===== config.mk =====
export PLATFORM = ihp-sg13g2
export DESIGN_NAME = aoc_job_sequencer
export DESIGN_NICKNAME = d
export VERILOG_FILES = /design/src/rtl/aoc_job_sequencer.sv
export SDC_FILE = /design/constraint.sdc
export NUM_CORES = 1
export LEC_CHECK = 0
export ABC_AREA = 1
export BUFFER_PORTS_ARGS = -buffer_cell sg13g2_buf_1
export CAP_MARGIN = 20
export CORE_ASPECT_RATIO = 1.25
export CORE_MARGIN = 35
export CORE_UTILIZATION = 30
export DETAILED_ROUTE_END_ITERATION = 6
export REMOVE_ABC_BUFFERS = 1
export SLEW_MARGIN = 10
export SYNTH_ARGS = -nofsm -noshare
export SYNTH_HDL_FRONTEND = slang
export SYNTH_SLANG_ARGS = --single-unit

===== constraint.sdc =====
create_clock -name sysclk -period 7.8 [get_ports sysclk]
set_input_delay 1.17 -clock sysclk [delete_from_list [all_inputs] [get_ports sysclk]]
set_output_delay 1.17 -clock sysclk [all_outputs]
set_load 0.01 [all_outputs]

===== src/rtl/aoc_job_sequencer.sv =====
// Job sequencer: parses the AA/L/H/Q header, streams line bytes to the solver core,
// accumulates per-line results and sends the sum out MSB first. All outputs are registered.
module aoc_job_sequencer #(
  parameter int SUM_W  = 64,
  parameter int LCNT_W = 12
) (
  input  logic              sysclk,
  input  logic              rst,
  input  logic              rx_valid,
  input  logic [7:0]        rx_data,
  input  logic              rx_err,
  output logic              core_start,
  output logic [3:0]        cfg_digits,
  output logic              core_byte_valid,
  output logic [7:0]        core_byte,
  output logic              core_last,
  input  logic              core_done,
  input  logic [SUM_W-1:0]  core_result,
  output logic              tx_start,
  output logic [7:0]        tx_data,
  input  logic              tx_busy,
  output logic              busy,
  output logic              done,
  output logic              err,
  output logic [1:0]        err_code
);

  localparam int NB = SUM_W / 8;
  localparam int KW = (NB > 1) ? $clog2(NB) : 1;

  typedef enum logic [3:0] {
    IDLE, HDR_L, HDR_H, HDR_Q, START, LINE, WAIT_CORE, SEND, TX_WAIT, DONE
  } state_t;

  state_t             state_q;
  logic [SUM_W-1:0]   sum_q;
  logic [7:0]         l_q;
  logic [7:0]         h_q;
  logic [LCNT_W-1:0]  n_q;
  logic [LCNT_W-1:0]  line_cnt_q;
  logic [7:0]         byte_cnt_q;
  logic               hold_vld_q;
  logic [7:0]         hold_dat_q;
  logic [KW-1:0]      k_q;
  logic               guard_q;

  logic               core_start_q, core_byte_valid_q, core_last_q, tx_start_q;
  logic               busy_q, done_q, err_q;
  logic [3:0]         cfg_digits_q;
  logic [7:0]         core_byte_q, tx_data_q;
  logic [1:0]         err_code_q;

  logic [LCNT_W-1:0]  hdr_n;
  logic               is_last;
  logic [7:0]         line_fwd_dat;
  logic [SUM_W-1:0]   sum_shift;
  logic [1:0]         abort_code;

  assign hdr_n        = {h_q, rx_data[7:4]};
  assign is_last      = (byte_cnt_q == l_q - 8'd1);
  assign line_fwd_dat = hold_vld_q ? hold_dat_q : rx_data;
  assign sum_shift    = sum_q << {k_q, 3'b000};

  // rx errors abort any active job; a second early byte overruns the one-entry holding register
  always_comb begin
    abort_code = 2'd0;
    if (state_q != IDLE && rx_valid && rx_err)
      abort_code = 2'd2;
    else if ((state_q == START || state_q == WAIT_CORE) && rx_valid && hold_vld_q)
      abort_code = 2'd3;
  end

  always_ff @(posedge sysclk) begin
    if (rst) begin
      state_q           <= IDLE;
      sum_q             <= '0;
      l_q               <= '0;
      h_q               <= '0;
      n_q               <= '0;
      line_cnt_q        <= '0;
      byte_cnt_q        <= '0;
      hold_vld_q        <= 1'b0;
      hold_dat_q        <= '0;
      k_q               <= '0;
      guard_q           <= 1'b0;
      core_start_q      <= 1'b0;
      core_byte_valid_q <= 1'b0;
      core_last_q       <= 1'b0;
      core_byte_q       <= '0;
      cfg_digits_q      <= '0;
      tx_start_q        <= 1'b0;
      tx_data_q         <= '0;
      busy_q            <= 1'b0;
      done_q            <= 1'b0;
      err_q             <= 1'b0;
      err_code_q        <= '0;
    end else begin
      core_start_q      <= 1'b0;
      core_byte_valid_q <= 1'b0;
      core_last_q       <= 1'b0;
      tx_start_q        <= 1'b0;
      done_q            <= 1'b0;
      if (abort_code != 2'd0) begin
        state_q    <= IDLE;
        err_q      <= 1'b1;
        err_code_q <= abort_code;
        busy_q     <= 1'b0;
        hold_vld_q <= 1'b0;
      end else begin
        case (state_q)
          IDLE: if (rx_valid && !rx_err && rx_data == 8'hAA) begin
            state_q    <= HDR_L;
            sum_q      <= '0;
            err_q      <= 1'b0;
            err_code_q <= '0;
            busy_q     <= 1'b1;
            hold_vld_q <= 1'b0;
          end
          HDR_L: if (rx_valid) begin
            l_q     <= rx_data;
            state_q <= HDR_H;
          end
          HDR_H: if (rx_valid) begin
            h_q     <= rx_data;
            state_q <= HDR_Q;
          end
          HDR_Q: if (rx_valid) begin
            if (l_q == 8'd0 || hdr_n == '0 || rx_data[3:0] == 4'd0) begin
              err_q      <= 1'b1;
              err_code_q <= 2'd1;
              busy_q     <= 1'b0;
              state_q    <= IDLE;
            end else begin
              n_q          <= hdr_n;
              cfg_digits_q <= rx_data[3:0];
              line_cnt_q   <= '0;
              byte_cnt_q   <= '0;
              core_start_q <= 1'b1;
              state_q      <= START;
            end
          end
          START: begin
            // A byte held over from WAIT_CORE goes out right behind core_start
            if (hold_vld_q) begin
              core_byte_valid_q <= 1'b1;
              core_byte_q       <= hold_dat_q;
              core_last_q       <= is_last;
              byte_cnt_q        <= byte_cnt_q + 8'd1;
              hold_vld_q        <= 1'b0;
              state_q           <= is_last ? WAIT_CORE : LINE;
            end else begin
              state_q <= LINE;
              if (rx_valid) begin
                hold_vld_q <= 1'b1;
                hold_dat_q <= rx_data;
              end
            end
          end
          LINE: if (hold_vld_q || rx_valid) begin
            core_byte_valid_q <= 1'b1;
            core_byte_q       <= line_fwd_dat;
            core_last_q       <= is_last;
            byte_cnt_q        <= byte_cnt_q + 8'd1;
            hold_vld_q        <= hold_vld_q && rx_valid;
            if (hold_vld_q && rx_valid) hold_dat_q <= rx_data;
            if (is_last) state_q <= WAIT_CORE;
          end
          WAIT_CORE: begin
            if (rx_valid) begin
              hold_vld_q <= 1'b1;
              hold_dat_q <= rx_data;
            end
            if (core_done) begin
              sum_q      <= sum_q + core_result;
              line_cnt_q <= line_cnt_q + LCNT_W'(1);
              if (line_cnt_q == n_q - LCNT_W'(1)) begin
                state_q <= SEND;
                k_q     <= '0;
              end else begin
                byte_cnt_q   <= '0;
                core_start_q <= 1'b1;
                state_q      <= START;
              end
            end
          end
          SEND: if (!tx_busy) begin
            tx_data_q  <= sum_shift[SUM_W-1 -: 8];
            tx_start_q <= 1'b1;
            guard_q    <= 1'b1;
            state_q    <= TX_WAIT;
          end
          // tx_busy only rises the cycle after tx_start, so the first cycle here is skipped
          TX_WAIT: begin
            if (guard_q) begin
              guard_q <= 1'b0;
            end else if (!tx_busy) begin
              if (k_q == KW'(NB - 1)) begin
                done_q  <= 1'b1;
                busy_q  <= 1'b0;
                state_q <= DONE;
              end else begin
                k_q     <= k_q + KW'(1);
                state_q <= SEND;
              end
            end
          end
          DONE:    state_q <= IDLE;
          default: state_q <= IDLE;
        endcase
      end
    end
  end

  assign core_start      = core_start_q;
  assign cfg_digits      = cfg_digits_q;
  assign core_byte_valid = core_byte_valid_q;
  assign core_byte       = core_byte_q;
  assign core_last       = core_last_q;
  assign tx_start        = tx_start_q;
  assign tx_data         = tx_data_q;
  assign busy            = busy_q;
  assign done            = done_q;
  assign err             = err_q;
  assign err_code        = err_code_q;

endmodule


==> impl_metrics.json, run 1 <==
{
  "synthSimpleGateAreaFrac_pct": 28.9,
  "failed_checks": "max-fanout violations",
  "wl_um": 47900,
  "overflow": 0,
  "crit_required_ns": 7.95,
  "ant_nets": 0,
  "synth_comb_area_leader": "simple AND/OR/NAND/NOR gates",
  "rsz0062_at_grt": "false",
  "drt_pass1_iterations": 4,
  "grt_pass1_vias": 11200,
  "clk_pin_slew_ns": 0.02,
  "die_y_um": 361,
  "hold_buffers": 0,
  "clk_latency_ns": 0.29,
  "worstHoldStart": "hold_dat_q[4]",
  "r2r_cells": 36,
  "timing.rr.end": "sum_q[61]",
  "wl_metal4_um": 1330,
  "maxCapViolations": 0,
  "start_kind": "input port",
  "start_util_pct": 30.5,
  "yosysWarningCount": 1,
  "grt_use_total_pct": 5.69,
  "ir_worst_vdd_v": 0.00127,
  "dr_wl_metal3_um": 23800,
  "fin_crit_sh_pct": 47.8,
  "dieArea_mm2": 0.109,
  "drc": 0,
  "skew_ns": 0.0114,
  "status": "finished with violations",
  "die_w_um": 303,
  "fin_setup_tns_ns": 0,
  "slowest_delay_ns": 0.16,
  "cts_tree": "built",
  "synth_seq_area_share_pct": 38.1,
  "cellLeakagePower_uw": 2.74,
  "areaGrowthSynthToFinish_pct": 20.4,
  "finalHoldViolCount": 0,
  "place.detailed.hpwl_um": 39600,
  "clockRootBuffer": "buf_16",
  "htreeDepth": 5,
  "cts-resized-gates": 0,
  "cpMostUsedCell": "nand2_2",
  "period_needed_ns": 3.73,
  "min_delay_worst_endpoint": "hold_dat_q[4]",
  "pin_count": 107,
  "max_freq_mhz": 268,
  "r2r_start": "sum_q[1]",
  "power_density_mw_per_mm2": 117,
  "avgSynthCellArea_um2": 12.1,
  "cts_setup_buffers": 0,
  "finalSetupViolCount": 0,
  "nWellTaps": 0,
  "vias": 11300,
  "hp-class": "reg -> reg",
  "cts_made_buffers": 49,
  "synth-xor-area-share_pct": 2.36,
  "muxShareOfSynthArea_pct": 0,
  "layout-drive-gt1-share_pct": 5.62,
  "drt_iter0_markers": 471,
  "via_per_inst": 5.62,
  "drv_fanout": 1,
  "synth_compound_area_share_pct": 21.5,
  "dpl_cell_area_mm2": 0.0222,
  "synth_area_mm2": 0.0203,
  "antenna_found_initial": 0,
  "postLayoutCellArea_mm2": 0.0245,
  "diodes": 0,
  "relSlewSlack_pct": 76.0,
  "hold_depth": 2,
  "row_count": 76,
  "nNetsFinal": 2087,
  "cts_sinks": 158,
  "ff2ff_setup_slack_ns": 4.74,
  "slew_viol_final": 0,
  "syn_inst": 1684,
  "worstSetupEndpointType": "flip-flop",
  "routedWlPerCell_um": 23.8,
  "tightest_slew_ns": 0.603,
  "synth.distinct_cells": 29,
  "worstPathArrival_ns": 3.88,
  "holdWs_ns": 0.286,
  "clock_path_buffers": 3,
  "grt_max_degree": 17,
  "ys_ff_latch": 158,
  "slowest_stage": "nand3b_1",
  "place_congestion": 0.529,
  "io_buffers": 106,
  "path_max_fanout": 5,
  "grt_pass1_wl_um": 74100,
  "startpoint": "core_result[1]",
  "core_region_area_mm2": 0.0667,
  "critPathKind": "in -> reg",
  "metal2_length_um": 22700
}
[critical path, delay by kind of cell]
| family | cells | cell delay (ns) |
|---|---|---|
| buffers and inverters | 1 | 0.07 |
| XOR/XNOR | 1 | 0.14 |
| AND/OR/NAND/NOR | 34 | 2.41 |
| AO/OA/AOI/OAI | 1 | 0.08 |
[metrics by stage]
stage               power (uW)  setup slack [ns]  util, %  std cells
floorplan                 1480              4.26        -       1784
global placement          1600              3.86     33.3       1958
detailed placement        1600              3.81     33.3       1958
CTS                       2860              4.11     36.7       2009
global route              2960              3.78     36.7       2009
finish                    2850              4.07     36.7       2009
[worst max path at each step]
stage	endpoint	slack [ns]	cells after the start
3_5_place_dp	sum_q[61]	3.81	37
3_3_place_gp	sum_q[62]	3.86	40
6_report	sum_q[61]	4.07	37
4_1_cts	sum_q[61]	4.11	37
5_1_grt	sum_q[62]	3.78	40
2_1_floorplan	sum_q[62]	4.26	39
[state kept, by name, summed over array words and instances (netlist names)]
register	flops
tx_start	1
err	1
byte_cnt_q	8
busy	1
h_q	8
line_cnt_q	12
core_byte	8
tx_data	8
core_byte_valid	1
hold_dat_q	8
hold_vld_q	1
core_last	1
k_q	3
guard_q	1
core_start	1
n_q	12
cfg_digits	4
done	1
l_q	8
state_q	4
sum_q	64
err_code	2
[layout make-up]
cell class	instances	area, um2
fillers	4428	42300
clock inverters	2	10.9
repair buffers	174	1260
inverters	249	1370
multi-input cells	1219	10700
tie cells	158	1150
flip-flops and latches	158	7740
clock buffers	49	2220
[cells by family after synthesis]
kind of cell | count (synthesis)
simple gates | 715
compound gates | 471
buf+inv | 306
flops | 158
xor+xnor | 33
other cells | 1
[placed cells by master, fill, tap and decap left out, drive strengths merged]
cell    Yosys  layout
buf        57     223
nor2b      23      23
nor3       47      47
nand2b     36      36
and2       20      20
inv       249     251
nor4        6       6
nor2      239     239
o21ai     157     157
nand3      56      56
xor2        5       5
nand2     262     262
tiehi       1     158
nand4       8       8
or2         3       3
xnor2      28      28
a22oi       1       1
nand3b     15      15
dfrbpq    158     158
a21o        9       9
a21oi     295     295
a221oi      9       9
[synth_stat cells]
| library cell | count | area, um2 |
|---|---|---|
| xnor2_1 | 28 | 406 |
| buf_8 | 5 | 118 |
| xor2_1 | 5 | 72.6 |
| a21o_2 | 1 | 14.5 |
| or2_1 | 3 | 27.2 |
| and2_1 | 20 | 181 |
| nand4_1 | 8 | 87.1 |
| a221oi_1 | 9 | 131 |
| a21o_1 | 8 | 102 |
| nor2_1 | 235 | 1710 |
| inv_1 | 246 | 1340 |
| nand2b_1 | 36 | 327 |
| tiehi | 1 | 7.26 |
| nor2_2 | 4 | 43.5 |
| inv_2 | 1 | 7.26 |
| inv_4 | 2 | 21.8 |
| nand3b_1 | 15 | 191 |
| nand2_2 | 55 | 599 |
| o21ai_1 | 157 | 1420 |
| dfrbpq_1 | 158 | 7740 |
| nor4_1 | 6 | 65.3 |
| buf_1 | 52 | 377 |
| nor3_1 | 47 | 426 |
| a21oi_1 | 294 | 2670 |
| nor2b_1 | 23 | 209 |
| a22oi_1 | 1 | 10.8 |
| nand3_1 | 56 | 508 |
| a21oi_2 | 1 | 14.5 |
| nand2_1 | 207 | 1500 |
[power by group]
part / switching (uW) / internal, uW
sequential: 30.0 / 1190
combinational: 253 / 129
clock: 342 / 910
total: 625 / 2220
[per-layer routing]
layer | global-route usage (%) | part of all wire, % | up-vias
Metal1 | - | - | 6087
Metal2 | 12.4 | 47 | 4985
Metal3 | 10.4 | 50 | 216
Metal4 | 0.0573 | 2.8 | 0
Metal5 | 0 | 0 | -
Note: power is estimated with default switching activity, not from simulation.
==> run 2, diff against run 1 <==
clock period = 3.53 ns   (was 7.8 ns; I/O delays follow)
==> impl_metrics.json, run 2 (same netlist as run 1, synthesis figures left out) <==
{
  "status": "finished with violations",
  "failed_checks": "max-fanout violations",
  "drc": 0,
  "rsz0062_at_grt": "false",
  "clk_pin_slew_ns": 0.02,
  "dr_wl_metal3_um": 24300,
  "hold_buffers": 0,
  "worstHoldStart": "hold_dat_q[0]",
  "ir_worst_vdd_v": 0.00352,
  "tightest_slew_ns": 0.386,
  "critical-path-top-delay-family": "simple AND/OR/NAND/NOR gates",
  "largest_reg_flops": 64,
  "nNetsFinal": 2090,
  "die_y_um": 361,
  "hold_depth": 2,
  "period_needed_ns": 3.11,
  "metal2_length_um": 23000,
  "path_max_fanout": 4,
  "htreeDepth": 5,
  "hp-class": "reg -> reg",
  "finalHoldViolCount": 0,
  "metal2_usage_pct": 12.7,
  "grt_pass1_wl_um": 74900,
  "vias": 11400,
  "clk_latency_ns": 0.29,
  "min_delay_worst_endpoint": "hold_dat_q[0]",
  "max_freq_mhz": 322,
  "wl_um": 48600,
  "power_density_mw_per_mm2": 257,
  "cts_made_buffers": 49,
  "ant_nets": 0,
  "cts_tree": "built",
  "start_kind": "input port",
  "wl_metal4_um": 1320,
  "cpMostUsedCell": "nand2_2",
  "cts_sinks": 158,
  "diodes": 0,
  "place_congestion": 0.532,
  "r2r_start": "sum_q[1]",
  "dpl_cell_area_mm2": 0.0223,
  "slowest_stage": "nand3_1",
  "pin_count": 107,
  "gr-max-usage-layer": "Metal2",
  "grt_use_total_pct": 5.75,
  "relSlewSlack_pct": 84.6,
  "drv_fanout": 1,
  "cellLeakagePower_uw": 2.74,
  "cts_setup_buffers": 0,
  "core_region_area_mm2": 0.0667,
  "cts-resized-gates": 0,
  "crit_required_ns": 3.69,
  "start_util_pct": 30.5,
  "grt_use_metal3_pct": 10.4,
  "routedWlPerCell_um": 24.2,
  "slew_viol_final": 0,
  "top_register": "sum_q",
  "crit_buf_inv": 2,
  "mostFrequentLayoutCell": "a21oi_1",
  "clock_path_buffers": 3,
  "row_count": 76,
  "postLayoutCellArea_mm2": 0.0245,
  "areaGrowthSynthToFinish_pct": 20.5,
  "final_cell_mix": "a21oi_1, inv_1, nor2_1",
  "skew_ns": 0.00935,
  "antenna_found_initial": 0,
  "metal4_usage_pct": 0.00764,
  "die_w_um": 303,
  "timing.rr.end": "sum_q[62]",
  "slowest_delay_ns": 0.13,
  "maxCapViolations": 0,
  "grt_pass1_vias": 11300,
  "worstSetupEndpointType": "flip-flop",
  "clockRootBuffer": "buf_16",
  "drt_iter0_markers": 536,
  "dieArea_mm2": 0.109,
  "fin_setup_tns_ns": 0,
  "via_per_inst": 5.67,
  "finalSetupViolCount": 0,
  "worstPathArrival_ns": 3.27,
  "fin_crit_sh_pct": 88.0,
  "top_regs": "sum_q (64), line_cnt_q (12), n_q (12)",
  "overflow": 0,
  "place.detailed.hpwl_um": 39900,
  "critPathKind": "in -> reg",
  "layout-drive-gt1-share_pct": 5.67,
  "nWellTaps": 0,
  "io_buffers": 106,
  "r2r_cells": 39,
  "grt_max_degree": 17,
  "ff2ff_setup_slack_ns": 0.44,
  "drt_pass1_iterations": 4
}
==> run 2: changes by cell type in the layout (fill, tap and decap cells not counted), sizes merged <==
cell  change
buf       +3
==> run 2: stage by stage <==
step           hold slack [ns]  power, uW  std cells  utilization [%]  setup WS, ns
2_1_floorplan            0.268       3280       1784                -         0.629
3_3_place_gp             0.275       3530       1961             33.3         0.227
3_5_place_dp             0.280       3540       1961             33.3         0.152
4_1_cts                  0.286       6320       2012             36.7         0.438
5_1_grt                  0.303       6540       2012             36.7        0.0866
6_report                 0.284       6300       2012             36.7         0.423
==> run 2: worst max path at each step <==
stage	start	to	slack (ns)	cells past startpoint
3_3_place_gp	core_result[1]	sum_q[62]	0.23	40
5_1_grt	sum_q[0]	sum_q[62]	0.09	40
3_5_place_dp	core_result[0]	sum_q[62]	0.15	41
2_1_floorplan	core_result[1]	sum_q[62]	0.63	39
6_report	core_result[0]	sum_q[62]	0.42	41
4_1_cts	sum_q[1]	sum_q[62]	0.44	39
==> run 2: worst register-to-register path: cells and delay by family, from the launching register on <==
| kind | cells | stage delay [ns] |
|---|---|---|
| compound gates | 1 | 0.08 |
| xor+xnor | 1 | 0.17 |
| flops | 1 | 0.26 |
| simple gates | 37 | 2.44 |
==> run 2: cell type report <==
cell class                      count  area [um2]
Fill cell                        4386       42300
Multi-Input combinational cell   1219       10700
Sequential cell                   158        7740
Clock buffer                       49        2220
Inverter                          249        1370
Timing Repair Buffer              177        1290
Tie cell                          158        1150
Clock inverter                      2        10.9
==> run 2: power breakdown <==
| group | switching (uW) | internal [uW] |
|---|---|---|
| Combinational | 564 | 286 |
| Clock | 754 | 2010 |
| Sequential | 67.3 | 2620 |
| Total | 1390 | 4920 |
==> run 2: per-layer routing <==
metal   vias up  part of all wire, %
Metal1     6085                    -
Metal2     5110                   47
Metal3      218                   50
Metal4        0                  2.7
Metal5        -                    0
==> run 3, diff against run 2 <==
ABC_AREA = default   (was 1)
==> impl_metrics.json, run 3 <==
{
  "drt_iter0_markers": 855,
  "skew_ns": 0.0111,
  "layout-drive-gt1-share_pct": 3.51,
  "status": "finished with violations",
  "grt_max_degree": 17,
  "clock_path_buffers": 3,
  "path_max_fanout": 8,
  "top_regs": "sum_q (64), line_cnt_q (12), n_q (12)",
  "die_y_um": 386,
  "grt_pass1_vias": 12100,
  "areaGrowthSynthToFinish_pct": 10.3,
  "crit_required_ns": 3.71,
  "nNetsFinal": 2043,
  "maxCapViolations": 0,
  "cts_setup_buffers": 0,
  "worstPathArrival_ns": 3.08,
  "drc": 0,
  "htreeDepth": 5,
  "worstSetupEndpointType": "flip-flop",
  "drv_fanout": 1,
  "max_freq_mhz": 344,
  "overflow": 0,
  "row_count": 82,
  "r2r_cells": 11,
  "cellLeakagePower_uw": 3.34,
  "avgSynthCellArea_um2": 13.1,
  "cts-resized-gates": 0,
  "yosysTopAreaCellShare_pct": 32.3,
  "fillerInstances": 5164,
  "mostFrequentLayoutCell": "nor2_1",
  "failed_checks": "max-fanout violations",
  "syn_inst": 1823,
  "wl_metal4_um": 3180,
  "yosysTopAreaCell": "dfrbpq_1",
  "finalHoldViolCount": 0,
  "routedWlPerCell_um": 28.9,
  "r2r_start": "state_q[2]",
  "critPathKind": "reg -> reg",
  "synth.distinct_cells": 38,
  "die_w_um": 323,
  "ant_nets": 0,
  "grt_pass1_wl_um": 85500,
  "synthTopCellsByArea": "dfrbpq_1, nor2_1, a21oi_1",
  "dpl_cell_area_mm2": 0.0242,
  "pin_count": 107,
  "synth_seq_area_share_pct": 32.3,
  "nWellTaps": 0,
  "ir_worst_vdd_v": 0.00451,
  "dr_wl_metal3_um": 25200,
  "synthFlopType": "dfrbpq_1",
  "rsz0062_at_grt": "false",
  "period_needed_ns": 2.91,
  "top_register": "sum_q",
  "start_kind": "flip-flop",
  "hp-class": "reg -> reg",
  "hold_depth": 2,
  "clockRootBuffer": "buf_16",
  "wl_um": 56800,
  "start_util_pct": 30.6,
  "final_cell_mix": "nor2_1, buf_1, nand2_1",
  "via_per_inst": 6.35,
  "dieArea_mm2": 0.125,
  "largest_reg_flops": 64,
  "synth_commonest_cells": "nor2_1, buf_1, nand2_1, dfrbpq_1, a21oi_1",
  "synth_most_common_cell": "nor2_1",
  "place.detailed.hpwl_um": 45700,
  "drt_pass1_iterations": 5,
  "fin_setup_tns_ns": 0,
  "core_region_area_mm2": 0.0783,
  "relSlewSlack_pct": 66.7,
  "total_power_uw": 5640,
  "worstHoldStart": "cfg_digits[2]",
  "diodes": 0,
  "cts_tree": "built",
  "place_congestion": 0.531,
  "io_buffers": 106,
  "grt_use_total_pct": 5.91,
  "ys_ff_latch": 158,
  "synth_area_mm2": 0.0240,
  "vias": 12500,
  "fin_crit_sh_pct": 82.3,
  "hold_buffers": 0,
  "tightest_slew_ns": 0.836,
  "metal2_length_um": 28400,
  "cts_sinks": 158,
  "startpoint": "state_q[2]",
  "postLayoutCellArea_mm2": 0.0264,
  "power_density_mw_per_mm2": 213,
  "cts_made_buffers": 49,
  "clk_pin_slew_ns": 0.02,
  "yosysWarningCount": 1,
  "finalSetupViolCount": 0,
  "slew_viol_final": 0,
  "antenna_found_initial": 0,
  "clk_latency_ns": 0.30
}
## run 3: cell type report
type,instances,area (um2),area share [%]
clock buffers,49,2220,8.41
clock inverters,2,10.9,0.0412
inverters,59,321,1.22
multi-input cells,1342,13600,51.3
flip-flops and latches,158,7740,29.3
tie cells,158,1150,4.34
repair buffers,197,1430,5.41
## run 3: critical path, stage by stage (launching register included)
cell and delay [ns]:
dfrbpq_1 0.26, buf_1 0.20, nand2b_1 0.24, nor2_1 0.15, a21oi_1 0.11, nor2_1 0.33
nor2_1 0.27, or2_1 0.29, nor2_1 0.50, nor2_1 0.16, a221oi_1 0.16, a21o_1 0.10
## run 3: final timing paths
kind | end | slack (ns)
setup / recovery | sum_q[55] | 0.62
hold / removal | cfg_digits[2] | 0.29
setup reg to reg | sum_q[55] | 0.62
hold reg to reg | cfg_digits[2] | 0.29
## run 3: cell families after synthesis
| logic type | after synthesis | share of synthesized area [%] |
|---|---|---|
| xor+xnor | 113 | 6.85 |
| other cells | 1 | 0.0303 |
| compound gates | 435 | 18.5 |
| flops | 158 | 32.3 |
| buf+inv | 322 | 11.1 |
| mux | 34 | 3.91 |
| simple gates | 760 | 27.4 |
## run 3: where the power goes
| group | internal (uW) | switching, uW |
|---|---|---|
| clock network | 2010 | 772 |
| logic | 122 | 258 |
| registers | 2460 | 12.1 |
| total | 4600 | 1040 |
## run 3: layer usage
| layer | GRT usage (%) | up-vias | part of all wire (%) |
|---|---|---|---|
| Metal5 | 0 | - | 0.046 |
| Metal4 | 0.203 | 6 | 5.6 |
| Metal3 | 9.48 | 453 | 44 |
| Metal2 | 14.4 | 5635 | 50 |
| Metal1 | - | 6387 | - |
## run 3: stage by stage
stage | util (%) | setup slack [ns] | hold WS (ns) | instances
3_5_place_dp | 30.9 | 0.482 | 0.290 | 1914
5_1_grt | 33.8 | 0.272 | 0.310 | 1965
3_3_place_gp | 30.9 | 0.527 | 0.284 | 1914
4_1_cts | 33.8 | 0.643 | 0.296 | 1965
2_1_floorplan | - | 0.523 | 0.276 | 1717
6_report | 33.8 | 0.623 | 0.292 | 1965
